File: config.mk
export PLATFORM = ihp-sg13g2
export DESIGN_NAME = uart_receiver
export DESIGN_NICKNAME = d
export VERILOG_FILES = /design/src/rtl/uart_receiver.sv
export SDC_FILE = /design/constraint.sdc
export NUM_CORES = 1
export LEC_CHECK = 0
export BUFFER_PORTS_ARGS = -buffer_cell sg13g2_buf_2
export CAP_MARGIN = 25
export CORE_UTILIZATION = 25
export DETAILED_ROUTE_END_ITERATION = 10
export PLACE_DENSITY = 0.45
export SLEW_MARGIN = 15
export SYNTH_ARGS = -nofsm -noshare
export SYNTH_HDL_FRONTEND = slang
export SYNTH_SLANG_ARGS = --single-unit
File: constraint.sdc
create_clock -name clock -period 2 [get_ports clock]
set_clock_uncertainty 0.2 [all_clocks]
set_input_delay 0.2 -clock clock [delete_from_list [all_inputs] [get_ports clock]]
set_output_delay 0.2 -clock clock [all_outputs]
set_load 0.02 [all_outputs]
File: src/rtl/uart_receiver.sv
// UART receiver: 8 data bits LSB first, one stop bit, mid-bit sampling, single holding register.
// Define UART_RX_PARITY_EN to add an even-parity bit between the data bits and the stop bit.
module uart_receiver #(
    parameter int CLKS_PER_BIT = 5208
) (
    input  logic       clock,
    input  logic       reset,
    input  logic       data_in,
    input  logic       read,
    output logic [7:0] data_out,
    output logic       valid,
    output logic       parity_error,
    output logic       frame_error,
    output logic       overrun,
    output logic       hold
);

    localparam int CNT_W = $clog2(CLKS_PER_BIT);
    localparam logic [CNT_W-1:0] LAST = CNT_W'(CLKS_PER_BIT - 1);
    localparam logic [CNT_W-1:0] HALF = CNT_W'(CLKS_PER_BIT / 2);

`ifdef UART_RX_PARITY_EN
    typedef enum logic [2:0] {IDLE, START, DATA, PARITY, STOP} state_t;
`else
    typedef enum logic [2:0] {IDLE, START, DATA, STOP} state_t;
`endif

    state_t           state_q, state_d;
    logic [1:0]       sync_q;
    logic [CNT_W-1:0] timer_q, timer_d;
    logic [2:0]       idx_q, idx_d;
    logic [7:0]       shreg_q, shreg_d;
    logic [7:0]       data_q, data_d;
    logic             valid_q, valid_d;
    logic             perr_q, perr_d;
    logic             fe_q, fe_d;
    logic             ov_q, ov_d;
    logic             brk_q, brk_d;
`ifdef UART_RX_PARITY_EN
    logic             par_q, par_d;
`endif
    logic             rx;

    assign rx = sync_q[1];

    always_ff @(posedge clock or negedge reset) begin
        if (!reset) begin
            sync_q  <= 2'b11;
            state_q <= IDLE;
            timer_q <= '0;
            idx_q   <= '0;
            shreg_q <= '0;
            data_q  <= '0;
            valid_q <= 1'b0;
            perr_q  <= 1'b0;
            fe_q    <= 1'b0;
            ov_q    <= 1'b0;
            brk_q   <= 1'b0;
`ifdef UART_RX_PARITY_EN
            par_q   <= 1'b0;
`endif
        end else begin
            sync_q  <= {sync_q[0], data_in};
            state_q <= state_d;
            timer_q <= timer_d;
            idx_q   <= idx_d;
            shreg_q <= shreg_d;
            data_q  <= data_d;
            valid_q <= valid_d;
            perr_q  <= perr_d;
            fe_q    <= fe_d;
            ov_q    <= ov_d;
            brk_q   <= brk_d;
`ifdef UART_RX_PARITY_EN
            par_q   <= par_d;
`endif
        end
    end

    always_comb begin
        state_d = state_q;
        timer_d = timer_q + CNT_W'(1);
        idx_d   = idx_q;
        shreg_d = shreg_q;
        data_d  = data_q;
        valid_d = valid_q;
        perr_d  = perr_q;
        fe_d    = 1'b0;
        ov_d    = 1'b0;
        brk_d   = brk_q;
`ifdef UART_RX_PARITY_EN
        par_d   = par_q;
`endif
        if (read && valid_q) valid_d = 1'b0;

        case (state_q)
            IDLE: begin
                timer_d = '0;
                // After a framing error the line must go idle before a new start is trusted.
                if (brk_q) begin
                    if (rx) brk_d = 1'b0;
                end else if (!rx) begin
                    state_d = START;
                end
            end
            START: begin
                if (timer_q == HALF) begin
                    timer_d = '0;
                    idx_d   = '0;
                    state_d = rx ? IDLE : DATA;
                end
            end
            DATA: begin
                if (timer_q == LAST) begin
                    timer_d        = '0;
                    shreg_d[idx_q] = rx;
                    idx_d          = idx_q + 3'd1;
`ifdef UART_RX_PARITY_EN
                    if (idx_q == 3'd7) state_d = PARITY;
`else
                    if (idx_q == 3'd7) state_d = STOP;
`endif
                end
            end
`ifdef UART_RX_PARITY_EN
            PARITY: begin
                if (timer_q == LAST) begin
                    timer_d = '0;
                    par_d   = rx;
                    state_d = STOP;
                end
            end
`endif
            STOP: begin
                if (timer_q == LAST) begin
                    timer_d = '0;
                    state_d = IDLE;
                    if (!rx) begin
                        fe_d  = 1'b1;
                        brk_d = 1'b1;
                    end else if (valid_q && !read) begin
                        ov_d = 1'b1;
                    end else begin
                        // A load overrides a same-cycle read.
                        data_d  = shreg_q;
                        valid_d = 1'b1;
`ifdef UART_RX_PARITY_EN
                        perr_d  = ^{shreg_q, par_q};
`else
                        perr_d  = 1'b0;
`endif
                    end
                end
            end
            default: state_d = IDLE;
        endcase
    end

    assign data_out     = data_q;
    assign valid        = valid_q;
    assign hold         = valid_q;
    assign parity_error = perr_q;
    assign frame_error  = fe_q;
    assign overrun      = ov_q;

endmodule

### Yosys cells after proc, flatten, opt, wreduce, memory -nomap -nowiden

Index checks and enable logic that the tools add are counted.

* divide/modulo/power cells: 0
* mux-type cells: 33
* multiply operators: 0
* shifts and indexed selects: 0
* equal/unequal tests: 13
* reductions and logical operators: 13
* bitwise gates (word level): 1
* $add $sub $neg: 2
* $lt $le $gt $ge: 2

Operator list (number)
* $pmux 13 s3: 1
* $mux 13: 2
* $mux 3: 8
* $mux 1: 16
* $ne 2x2->1 const B: 7
* $add 13x1->13 const B: 1
* $eq 13x12->1 const B: 1
* $eq 13x13->1 const B: 1
* $pmux 3 s4: 1
* $bwmux 8: 1
* $eq 3x2->1 const B: 2
* $pmux 3 s2: 1
* $reduce_and 3->1: 2
* $reduce_and 6->1: 1
* $lt 3x4->1 const B: 1
* $reduce_and 4->1: 1
* $reduce_bool 2->1: 2
* $add 3x1->3 const B: 1
* $demux 1 s3: 1
* $eq 3x1->1 const B: 1
* $eq 3x3->1 const B: 1
* $ge 3x1->1 const B: 1
* $logic_and 1x1->1: 3
* $logic_not 3->1: 1
* 6 further kinds: 6

* memories kept: 0
* bits in latches: 0
* register bits after elaboration: 41
* bits in read-only memories: 0
* word-level logic and storage cells: 74
* RAM bits: 0
* output and inout port bits: 13
* input bits: 4

### Depth between registers and ports, before layout

Gate-level depths: netlist of run 1.

* depth in word-level cells: 6
* mapped depth: 6
* depth with buffers taken out: 4

### Worst setup path before layout of run 1

No wires, ideal clock.

* path kind: register to register
* from: register timer_q[12]
* to: register data_q[0], in the netlist data_out[0]
* arrival time: 1.102 ns
* clock period less this slack: 1.424 ns
* path buffers: 1
* setup slack: 0.576 ns
* stages on the path, launching flop included: 6
* required time: 1.678 ns
* cell sequence: dfrbpq_1 -> nor2b_2 -> nand4_1 -> buf_4 -> nor4_2 -> mux2_1

* cells in the longest elaborated chain, start to end: 2

RTL lines
* start, declared: RTL line 30 `logic [CNT_W-1:0] timer_q, timer_d;`
* start signal, assigned: RTL line 65 `timer_q <= timer_d;`
* $eq 13x13->1: RTL line 135 `if (timer_q == LAST) begin`
* $reduce_and 4->1 (no line)
* end signal, assigned: RTL line 68 `data_q <= data_d;`
* end, declared: RTL line 33 `logic [7:0] data_q, data_d;`

Every way passes these cells.
A chain may end at the register's enable or synchronous reset.

### Worst setup path in the final report of run 1

* from: register state_q[1]
* to: register shreg_q[3]

* cells in the longest elaborated chain, start to end: 2

RTL lines
* start, declared: RTL line 28 `state_t state_q, state_d;`
* start signal, assigned: RTL line 64 `state_q <= state_d;`
* $eq 3x2->1: RTL line 96 `case (state_q)`
* $reduce_and 2->1 (no line)
* end signal, assigned: RTL line 67 `shreg_q <= shreg_d;`
* end, declared: RTL line 32 `logic [7:0] shreg_q, shreg_d;`

Every way passes these cells.

==> metrics.md, run 1 <==
| Metric | Value |
|---|---|
| Final Core Density | `0.2821` |
| Ant. Diodes | `0` |
| Share of layout cells above drive strength 1 | `0.1384` |
| Max FO, Critical Path | `7` |
| Initial Utilization | `0.2565` |
| Metal2 usage | `0.09093` |
| Non-Filler Instances | `224` |
| Sequential fraction of the synthesis area | `0.5477` |
| Slew Viols, Final | `0` |
| CTS Buffer Depth | `2` |
| Core area | `about 0.014 mm²` |
| Pin count of the biggest net entering global routing | `9` |
| Die Ht | `approximately 150 µm` |
| Max-fanout violation count | `0` |
| Metal4 Use GR | `0` |
| Endpoint type of the worst setup path | `flop` |
| Io pins | `17` |
| Mapped Avg Cell Area | `roughly 19 µm²` |
| WP data arrival | `1.52 ns` |
| Cells on worst reg2reg path | `5` |
| Fin crit share | `0.8007` |
| Endpoints failing setup | `0` |
| CTS resizes | `0` |
| Register-to-register setup slack | `roughly 0.4 ns` |
| RSZ-0062 raised after global routing | `no` |
| Total power draw | `between 1.5 and 2 mW` |
| All-Layer GR Usage | `0.03769` |
| Setup_tns | `0 ns` |
| Min-Delay Path Class | `in -> async` |
| Residual DRC | `0` |
| Fillers | `roughly 950` |
| Antenna violations before repair | `0` |
| Number of vias per cell | `6.710` |
| Via count | `approximately 1,500` |
| Clock slew at reported path FFs | `roughly 0.040 ns` |
| N_taps | `0` |
| Clock sink total | `40` |
| Placed cell count | `~210` |
| Clock Latency Late Sink | `0.23 ns` |
| Worst IR drop on VDD | `~0.0029 V` |
| DRT iter0 DRCs | `67` |
| Die Wd | `154.6 µm` |
| Reg-to-Reg Start | `state_q[1]` |
| Root buffer cell | `buf_4` |
| Syn nets | `a little under 200` |
| Grt ovf | `0` |
| Drt wl/cell | `around 27 µm` |
| Pleak | `~640 nW` |
| Status | `finished, final reports clean` |
| CTS buffer count | `9` |
| Ys flop type | `dfrbpq_1` |
| Postcts setup bufs | `0` |
| Crit path from | `state_q[1]` |
| Final WL | `6065 µm` |
| Hpwl dp | `about 4500 µm` |
| Synth warnings | `1` |
| Metal3 Resource Use GR | `0.06290` |
| Hold Vio Cnt, Final | `0` |
| CP Capture Point | `shreg_q[3]` |
| Cell variety after synth | `33` |
| First-pass GRT wire length | `around 10000 µm` |
| FP Rows | `31` |
| Worst setup SP type | `flop` |
| Min Tclk post-route | `roughly 1.6 ns` |
| Die area | `around 0.024 mm²` |
| # nets final | `230` |
| Critical path's slowest cell | `nor2_1` |
| Synthesis-to-finish area growth | `9.990%` |
| Pwr/cell area | `415.6 mW/mm²` |
| Crit Path Category | `reg -> reg` |
| Cells along the critical path | `nand3_1 -> nor2_1 -> buf_1 -> nand4_1 -> mux2_1` |
| Port Buffers | `15` |
| DRT antenna net count | `0` |
| Vias in the first global route | `1,579` |
| Crit-path max cell delay | `about 0.29 ns` |
| GP Congestion | `0.4664` |
| Reg2reg end | `shreg_q[3]` |
| Detailed Routing Iterations Pass 1 | `4` |
| Max-slew headroom | `0.8816` |
| Depth of the CTS H-tree | `3` |
| Critical Path RT | `between 1.5 and 2 ns` |
| Most Crowded Layer GR | `Metal2` |
| Flops & latches, synth | `40` |
| CTS tree | `done` |
| Fmax | `0.6245 GHz` |
| Area of the mapped netlist | `0.003578 mm²` |
| Worst slew pin tran | `around 0.30 ns` |
| Syn Inst Count | `190` |
| Max-Cap Viols | `0` |
critical path, delay by kind of cell, from the launching register on:
| family | cells | cell delay [ns] |
|---|---|---|
| buf+inv | 1 | 0.21 |
| flops | 1 | 0.25 |
| mux | 1 | 0.16 |
| simple gates | 3 | 0.67 |
power by group:
group | switching (mW) | internal, mW | total (mW)
sequential | 0.0523 | 1.14 | 1.20
combinational | 0.0545 | 0.0429 | 0.0974
clock | 0.177 | 0.165 | 0.342
total | 0.284 | 1.35 | 1.64
how the worst min path moves through the flow:
| stage | start | end | slack (ns) | cells after the start |
|---|---|---|---|---|
| after floorplan | sync_q[0] | sync_q[1] | -0.02 | 0 |
| after global placement | sync_q[0] | sync_q[1] | -0.02 | 0 |
| after detailed placement | sync_q[0] | sync_q[1] | -0.02 | 0 |
| after CTS | reset | timer_q[11] | 0.009 | 1 |
| after global routing | reset | timer_q[11] | 0.003 | 1 |
| final | reset | timer_q[11] | 0.008 | 1 |
metal layers:
layer	wire (µm)	share of wire
Metal2	3064	0.51
Metal4	109	0.018
Metal3	2891	0.48
Metal5	0	0
Yosys cell counts (all sizes together) (2+ instances only):
library cell	number	area (µm²)
a21oi	6	54.43
a221oi	2	29.03
and2	5	45.36
and4	6	87.09
buf	8	67.13
dfrbpq	40	1960
inv	7	38.10
mux2	16	290.3
nand2	8	58.06
nand3	10	90.72
nand4	14	152.4
nor2	16	123.4
nor2b	9	88.91
nor3	6	54.43
nor4	6	76.20
o21ai	10	90.72
or2	2	19.96
or3	3	39.92
xnor2	7	101.6
xor2	3	43.55
per-stage QoR:
step / setup WS, ns / cell area, µm² / hold WS, ns
floorplan: 0.5755 / 3578 / -0.01642
global placement: 0.4484 / 3756 / -0.01544
detailed placement: 0.4024 / 3756 / -0.01523
CTS: 0.3900 / 3935 / 0.009189
global route: 0.2664 / 3935 / 0.002508
finish: 0.3986 / 3935 / 0.007579
final cells by class:
cell class	instances	area [µm²]	area share
tie cells	1	7.258	0.001844
clock buffers	9	130.6	0.03320
inverters	7	38.10	0.009682
flip-flops and latches	40	1960	0.4979
repair buffers	33	293.9	0.07469
multi-input cells	134	1506	0.3827
registers in the layout, indices dropped and copies added, names as in the netlist:
register     cells
brk_q            1
data_out         8
frame_error      1
hold             1
idx_q            3
overrun          1
shreg_q          8
state_q          2
sync_q           2
timer_q         13
placed cells by master, fill, tap and decap left out, types with 2 or more instances in the layout:
cell type	synthesis	final
dlygate4sd3_1	0	3
xor2_1	3	3
or3_1	2	2
nor2_2	2	2
nor2b_2	2	2
nor2_1	14	14
a21oi_1	6	6
mux2_1	16	16
and2_1	5	5
nor3_1	6	6
buf_1	6	15
xnor2_1	7	7
inv_1	7	7
dfrbpq_1	40	40
nand2_1	8	8
buf_4	1	9
nor4_1	5	5
nor2b_1	7	7
a221oi_1	2	2
buf_2	1	15
nand3_1	10	10
and4_1	6	6
o21ai_1	10	10
nand4_1	14	14
repair_timing:
action                     4_1_cts  5_1_grt
setup endpoints to repair        0        0
hold endpoints to repair         4        0
hold buffers                     3        0
cells by family (layout without fill, tap and decap cells):
| kind of cell | Yosys count | after routing | share of synthesized area |
|---|---|---|---|
| simple gates | 88 | 88 | 0.2439 |
| flops | 40 | 40 | 0.5477 |
| compound gates | 20 | 20 | 0.05526 |
| mux | 16 | 16 | 0.08114 |
| buf+inv | 15 | 49 | 0.02941 |
| xor+xnor | 10 | 10 | 0.04057 |
| other cells | 1 | 1 | 0.002028 |
Note: power is estimated with default switching activity, not from simulation.
==> inputs of run 2 (changes only) <==
==> constraint.sdc (replaced) <==
create_clock -name clock -period 1.5 [get_ports clock]
set_clock_uncertainty 0.2 [all_clocks]
set_input_delay 0.15 -clock clock [delete_from_list [all_inputs] [get_ports clock]]
set_output_delay 0.15 -clock clock [all_outputs]
set_load 0.02 [all_outputs]
==> run 2 against run 1 <==
  * Wire length rose by 4.0%
  * Flip-flop and latch count did not move
  * Clock power rose by 34%
  * Critical path type unchanged
==> metrics.md, run 2 (synthesis gave the netlist of run 1 again) <==
| Metric | Value |
|---|---|
| Status | `finished, final reports clean` |
| Hold Vio Cnt, Final | `0 (unchanged)` |
| Min-Delay Path Class | `reg -> reg` |
| DRT antenna net count | `0 (unchanged)` |
| # nets final | `243 (+5.7%)` |
| Synthesis-to-finish area growth | `13.59%` |
| Worst hold slack | `0.1138 ns (+0.1063 ns)` |
| Initial Utilization | `0.2565 (unchanged)` |
| Sequential Area | `0.001960 mm² (unchanged)` |
| CTS Buffer Depth | `2 (unchanged)` |
| Reg-to-Reg Start | `timer_q[0]` |
| Endpoints failing setup | `0 (unchanged)` |
| Hold path cells | `2` |
| Share of layout cells above drive strength 1 | `0.1435 (+0.005067)` |
| Worst setup SP type | `flop` |
| Pleak | `630.7 nW (-0.87%)` |
| All-Layer GR Usage | `0.03848 (+0.0007938)` |
| Clock sink total | `40 (unchanged)` |
| CTS buffer count | `9 (unchanged)` |
| Depth of the CTS H-tree | `3 (unchanged)` |
| Top reg by flops | `timer_q` |
| Antenna violations before repair | `0 (unchanged)` |
| Most frequent cells in the layout | `40 x dfrbpq_1, 24 x buf_1, 16 x mux2_1, 16 x buf_2` |
| Min Tclk post-route | `1.394 ns (-0.2071 ns)` |
| Pin count of the biggest net entering global routing | `9 (unchanged)` |
| Crit Path Category | `reg -> reg` |
| Number of vias per cell | `6.367 (-5.1%)` |
| Clock slew at reported path FFs | `0.05 ns (about the same)` |
| Fin crit share | `0.9295 (+0.1288)` |
| Max-Cap Viols | `0 (unchanged)` |
| Hpwl dp | `4762 µm (+5.6%)` |
| Detailed Routing Iterations Pass 1 | `4 (unchanged)` |
| Root buffer cell | `buf_4` |
| Postcts setup bufs | `0 (unchanged)` |
| Core area | `0.01395 mm² (unchanged)` |
| Area of the multi-input gates | `0.001506 mm² (unchanged)` |
| WP data arrival | `1.31 ns (-0.21 ns)` |
| Slew Viols, Final | `0 (unchanged)` |
| Final WL | `6309 µm (+4.0%)` |
| FP Rows | `31 (unchanged)` |
| CTS tree | `done` |
| DRT iter0 DRCs | `56 (-16%)` |
| Reg2reg end | `shreg_q[7]` |
| Ant. Diodes | `0 (unchanged)` |
| Hold endpoint | `brk_q` |
| Worst IR drop on VDD | `0.007087 V (+150%)` |
| Most common cell after layout, fill and taps aside | `dfrbpq_1` |
| First-pass GRT wire length | `10,120 µm (+3.6%)` |
| Io pins | `17 (unchanged)` |
| Endpoint type of the worst setup path | `flop` |
| Hold_sp | `brk_q` |
| Critical Path RT | `1.41 ns (-0.51 ns)` |
| Vias in the first global route | `1,585 (+0.38%)` |
| Final Core Density | `0.2914 (+0.009235)` |
| N_taps | `0 (unchanged)` |
| Setup_tns | `0 ns (unchanged)` |
| GP Congestion | `0.4662 (about the same)` |
| Worst slew pin tran | `0.2801 ns (-0.01690 ns)` |
| Fmax | `0.7172 GHz (+15%)` |
| RSZ-0062 raised after global routing | `no` |
| Die Ht | `154.6 µm (unchanged)` |
| Die area | `0.02391 mm² (unchanged)` |
| Total power draw | `2.195 mW (+34%)` |
| Port Buffers | `15 (unchanged)` |
| Cells on worst reg2reg path | `5 (unchanged)` |
| Max FO, Critical Path | `8 (+1)` |
| Via count | `1,509 (+0.40%)` |
| Residual DRC | `0 (unchanged)` |
| Register-to-register setup slack | `0.11 ns (-0.29 ns)` |
| Fillers | `944 (-0.53%)` |
| Largest register FFs | `13 (unchanged)` |
| Die Wd | `154.6 µm (unchanged)` |
| Clock Latency Late Sink | `0.23 ns (about the same)` |
| Pwr/cell area | `540.0 mW/mm² (+30%)` |
| Drt wl/cell | `26.62 µm (-1.7%)` |
| Grt ovf | `0 (unchanged)` |
| Max-fanout violation count | `0 (unchanged)` |
| Max-slew headroom | `0.8883 (+0.006741)` |
==> run 2: cell count changes in the layout (fill, tap and decap cells not counted), sizes merged <==
cell and delta:
buf +12, dlygate4sd3 +1
==> run 2: report_power, final <==
part | switching, mW | internal, mW
sequential | 0.0641 | 1.52
combinational | 0.0832 | 0.0651
clock | 0.237 | 0.220
total | 0.384 | 1.81
==> run 2: worst max-delay path by stage <==
stage,depth (start not counted),end,start,slack [ns]
after CTS,6,state_q[1],timer_q[8],0.08
after floorplan,5,data_out[0],timer_q[12],0.08
final,5,shreg_q[7],timer_q[0],0.11
after detailed placement,6,state_q[1],timer_q[8],0.09
after global placement,6,state_q[1],timer_q[12],0.11
after global routing,5,data_out[0],timer_q[8],0.0002
==> run 2: stage by stage <==
stage               area (µm²)  worst slack [ns]  cells
floorplan                 3578           0.07552    190
global placement          3866            0.1125    224
detailed placement        3866           0.08956    224
CTS                       4062           0.07678    237
global route              4064         0.0002269    237
finish                    4064            0.1058    237
==> run 2: worst max-delay path, cell delays in order (launching register included) <==
cell      delay, ns
dfrbpq_1       0.27
nand3_1        0.15
nor2_1         0.23
buf_8          0.15
nand4_1        0.12
mux2_1         0.16
==> run 2: layout make-up <==
class | count | share of cell area
clock buffers | 9 | 0.03214
inverters | 7 | 0.009375
multi-input cells | 134 | 0.3705
flip-flops and latches | 40 | 0.4821
tie cells | 1 | 0.001786
repair buffers | 46 | 0.1040
==> run 2: routing by layer <==
layer   track usage  up-vias  wire length (µm)
Metal5            0        -                 0
Metal4            0        0                75
Metal3      0.06555       16              2987
Metal2      0.09112      679              3246
Metal1            -      814                 -
==> run 2: timing repair <==
action / 4_1_cts / 5_1_grt
endpoints found under the setup margin: 0 / 1
hold buffers: 4 / 0
endpoints found under the hold margin: 7 / 0
resized for setup: 0 / 1
==> inputs of run 3 (changes only) <==
--- a/config.mk
+++ b/config.mk
@@ -5,7 +5,7 @@
 export SDC_FILE = /design/constraint.sdc
 export NUM_CORES = 1
 export LEC_CHECK = 0
-export BUFFER_PORTS_ARGS = -buffer_cell sg13g2_buf_2
+export BUFFER_PORTS_ARGS = -buffer_cell sg13g2_buf_4
 export CAP_MARGIN = 25
 export CORE_UTILIZATION = 25
 export DETAILED_ROUTE_END_ITERATION = 10
==> run 3 against run 2 <==
  * Worst hold slack worse by 0.0063 ns
  * Highest routed layer unchanged
  * Critical path depth down 1
  * Die area did not move
  * Sequential power is essentially flat
  * Core utilization up 0.25 points
  * Wire length is 3.6% lower
  * Critical endpoint is now timer_q[12]
  * Combinational power about the same
==> metrics.md, run 3 (synthesis gave the netlist of run 1 again) <==
| Metric | Value |
|---|---|
| Share of layout cells above drive strength 1 | `0.1602 (+0.01671)` |
| Vias in the first global route | `1,567 (-1.1%)` |
| Via count | `1,475 (-2.3%)` |
| Status | `finished, final reports clean` |
| Depth of the CTS H-tree | `3 (unchanged)` |
| WP data arrival | `1.26 ns (-0.05 ns)` |
| Die Ht | `154.6 µm (unchanged)` |
| CTS buffer count | `9 (unchanged)` |
| Fillers | `937 (-0.74%)` |
| Pin count of the biggest net entering global routing | `9 (unchanged)` |
| Crit Path Category | `reg -> reg` |
| RSZ-0062 raised after global routing | `no` |
| Synthesis-to-finish area growth | `14.55%` |
| Final Core Density | `0.2938 (+0.002472)` |
| Core area | `0.01395 mm² (unchanged)` |
| N_taps | `0 (unchanged)` |
| CTS Buffer Depth | `2 (unchanged)` |
| Ant. Diodes | `0 (unchanged)` |
| Clock slew at reported path FFs | `0.04 ns (about the same)` |
| Max-slew headroom | `0.8864 (-0.001892)` |
| Postcts setup bufs | `0 (unchanged)` |
| Critical Path RT | `1.39 ns (-0.02 ns)` |
| Hold_buf cts | `4 (unchanged)` |
| Slew Viols, Final | `0 (unchanged)` |
| Worst IR drop on VDD | `0.003317 V (-53%)` |
| Top reg by flops | `timer_q` |
| Fin crit share | `0.9132 (-0.01626)` |
| Max-fanout violation count | `0 (unchanged)` |
| Hold endpoint | `brk_q` |
| Max FO, Critical Path | `7 (-1)` |
| Reg2reg end | `timer_q[12]` |
| Min Tclk post-route | `1.370 ns (-0.02439 ns)` |
| Clock Latency Late Sink | `0.23 ns (about the same)` |
| Clock sink total | `40 (unchanged)` |
| Fmax | `0.7300 GHz (+1.8%)` |
| Hold path cells | `2 (unchanged)` |
| DRT iter0 DRCs | `56 (unchanged)` |
| DRT antenna net count | `0 (unchanged)` |
| Drt wl/cell | `26.32 µm (-1.1%)` |
| Final WL | `6079 µm (-3.6%)` |
| Hold Vio Cnt, Final | `0 (unchanged)` |
| Pwr/cell area | `534.9 mW/mm² (-0.94%)` |
| Residual DRC | `0 (unchanged)` |
| CTS resizes | `0 (unchanged)` |
| Max-Cap Viols | `0 (unchanged)` |
| Port Buffers | `15 (unchanged)` |
| CTS tree | `done` |
| GP Congestion | `0.4611 (-1.1%)` |
| Cells on worst reg2reg path | `4 (-1)` |
| Worst slew pin tran | `0.2848 ns (+0.004745 ns)` |
| Min-Delay Path Class | `reg -> reg` |
| Largest register FFs | `13 (unchanged)` |
| Endpoint type of the worst setup path | `flop` |
| Reg-to-Reg Start | `timer_q[3]` |
| # nets final | `237 (-2.5%)` |
| Grt ovf | `0 (unchanged)` |
| Number of vias per cell | `6.385 (+0.29%)` |
| Most common cell after layout, fill and taps aside | `dfrbpq_1` |
| Register-to-register setup slack | `0.13 ns (+0.02 ns)` |
| First-pass GRT wire length | `9878 µm (-2.4%)` |
| Most frequent cells in the layout | `40 x dfrbpq_1, 26 x buf_4, 16 x mux2_1` |
| Total power draw | `2.192 mW (about the same)` |
| Setup_tns | `0 ns (unchanged)` |
| Die area | `0.02391 mm² (unchanged)` |
| Hpwl dp | `4641 µm (-2.6%)` |
| Pleak | `632.1 nW (+0.22%)` |
| Initial Utilization | `0.2565 (unchanged)` |
| Die Wd | `154.6 µm (unchanged)` |
| Worst setup SP type | `flop` |
| Detailed Routing Iterations Pass 1 | `4 (unchanged)` |
| Antenna violations before repair | `0 (unchanged)` |
| Endpoints failing setup | `0 (unchanged)` |
| Io pins | `17 (unchanged)` |
| All-Layer GR Usage | `0.03769 (-0.0007938)` |
| Hold_sp | `brk_q` |
| Root buffer cell | `buf_4` |
| FP Rows | `31 (unchanged)` |
==> run 3: cell count changes in the layout (fill, tap and decap cells not counted), sizes merged <==
cell / before / now
buf: 51 / 45
==> run 3: per-stage QoR <==
step                      setup WS (ns)  instances  area, µm²  hold slack [ns]
after detailed placement         0.1268        218       3903         -0.01397
after global routing          0.0004206        231       4099           0.1290
after global placement          0.09403        218       3903         -0.01573
after floorplan                 0.07552        190       3578         -0.01642
final                            0.1301        231       4099           0.1076
after CTS                        0.1131        231       4099           0.1087
==> run 3: area by class of cell <==
| type | instances | area [µm²] | area share |
|---|---|---|---|
| Clock buffer | 9 | 130.6 | 0.03187 |
| Inverter | 7 | 38.10 | 0.009296 |
| Multi-Input combinational cell | 134 | 1506 | 0.3674 |
| Sequential cell | 40 | 1960 | 0.4781 |
| Tie cell | 1 | 7.258 | 0.001771 |
| Timing Repair Buffer | 40 | 457.2 | 0.1116 |
==> run 3: worst max-delay path by stage <==
stage	endpoint	slack [ns]	from	cells past startpoint
floorplan	data_out[0]	0.08	timer_q[12]	5
global placement	timer_q[10]	0.09	timer_q[7]	5
detailed placement	data_out[3]	0.13	timer_q[12]	5
CTS	data_out[3]	0.11	timer_q[12]	5
global route	shreg_q[7]	0.0004	timer_q[4]	6
finish	timer_q[12]	0.13	timer_q[3]	4
==> run 3: metal layers <==
| layer | track usage | wire length [µm] | vias up |
|---|---|---|---|
| Metal1 | - | - | 798 |
| Metal2 | 0.08920 | 3111 | 659 |
| Metal3 | 0.06335 | 2895 | 18 |
| Metal4 | 0.001151 | 72 | 0 |
| Metal5 | 0 | 0 | - |
==> run 3: worst max-delay path, cell delays in order, from the launching register on <==
cell      delay [ns]
dfrbpq_1        0.26
nand4_1         0.22
or3_1           0.23
or3_2           0.19
a221oi_1        0.13
==> run 3: where the power goes <==
part	switching, mW	internal, mW
sequential	0.0664	1.52
combinational	0.0817	0.0655
clock	0.234	0.220
total	0.382	1.81
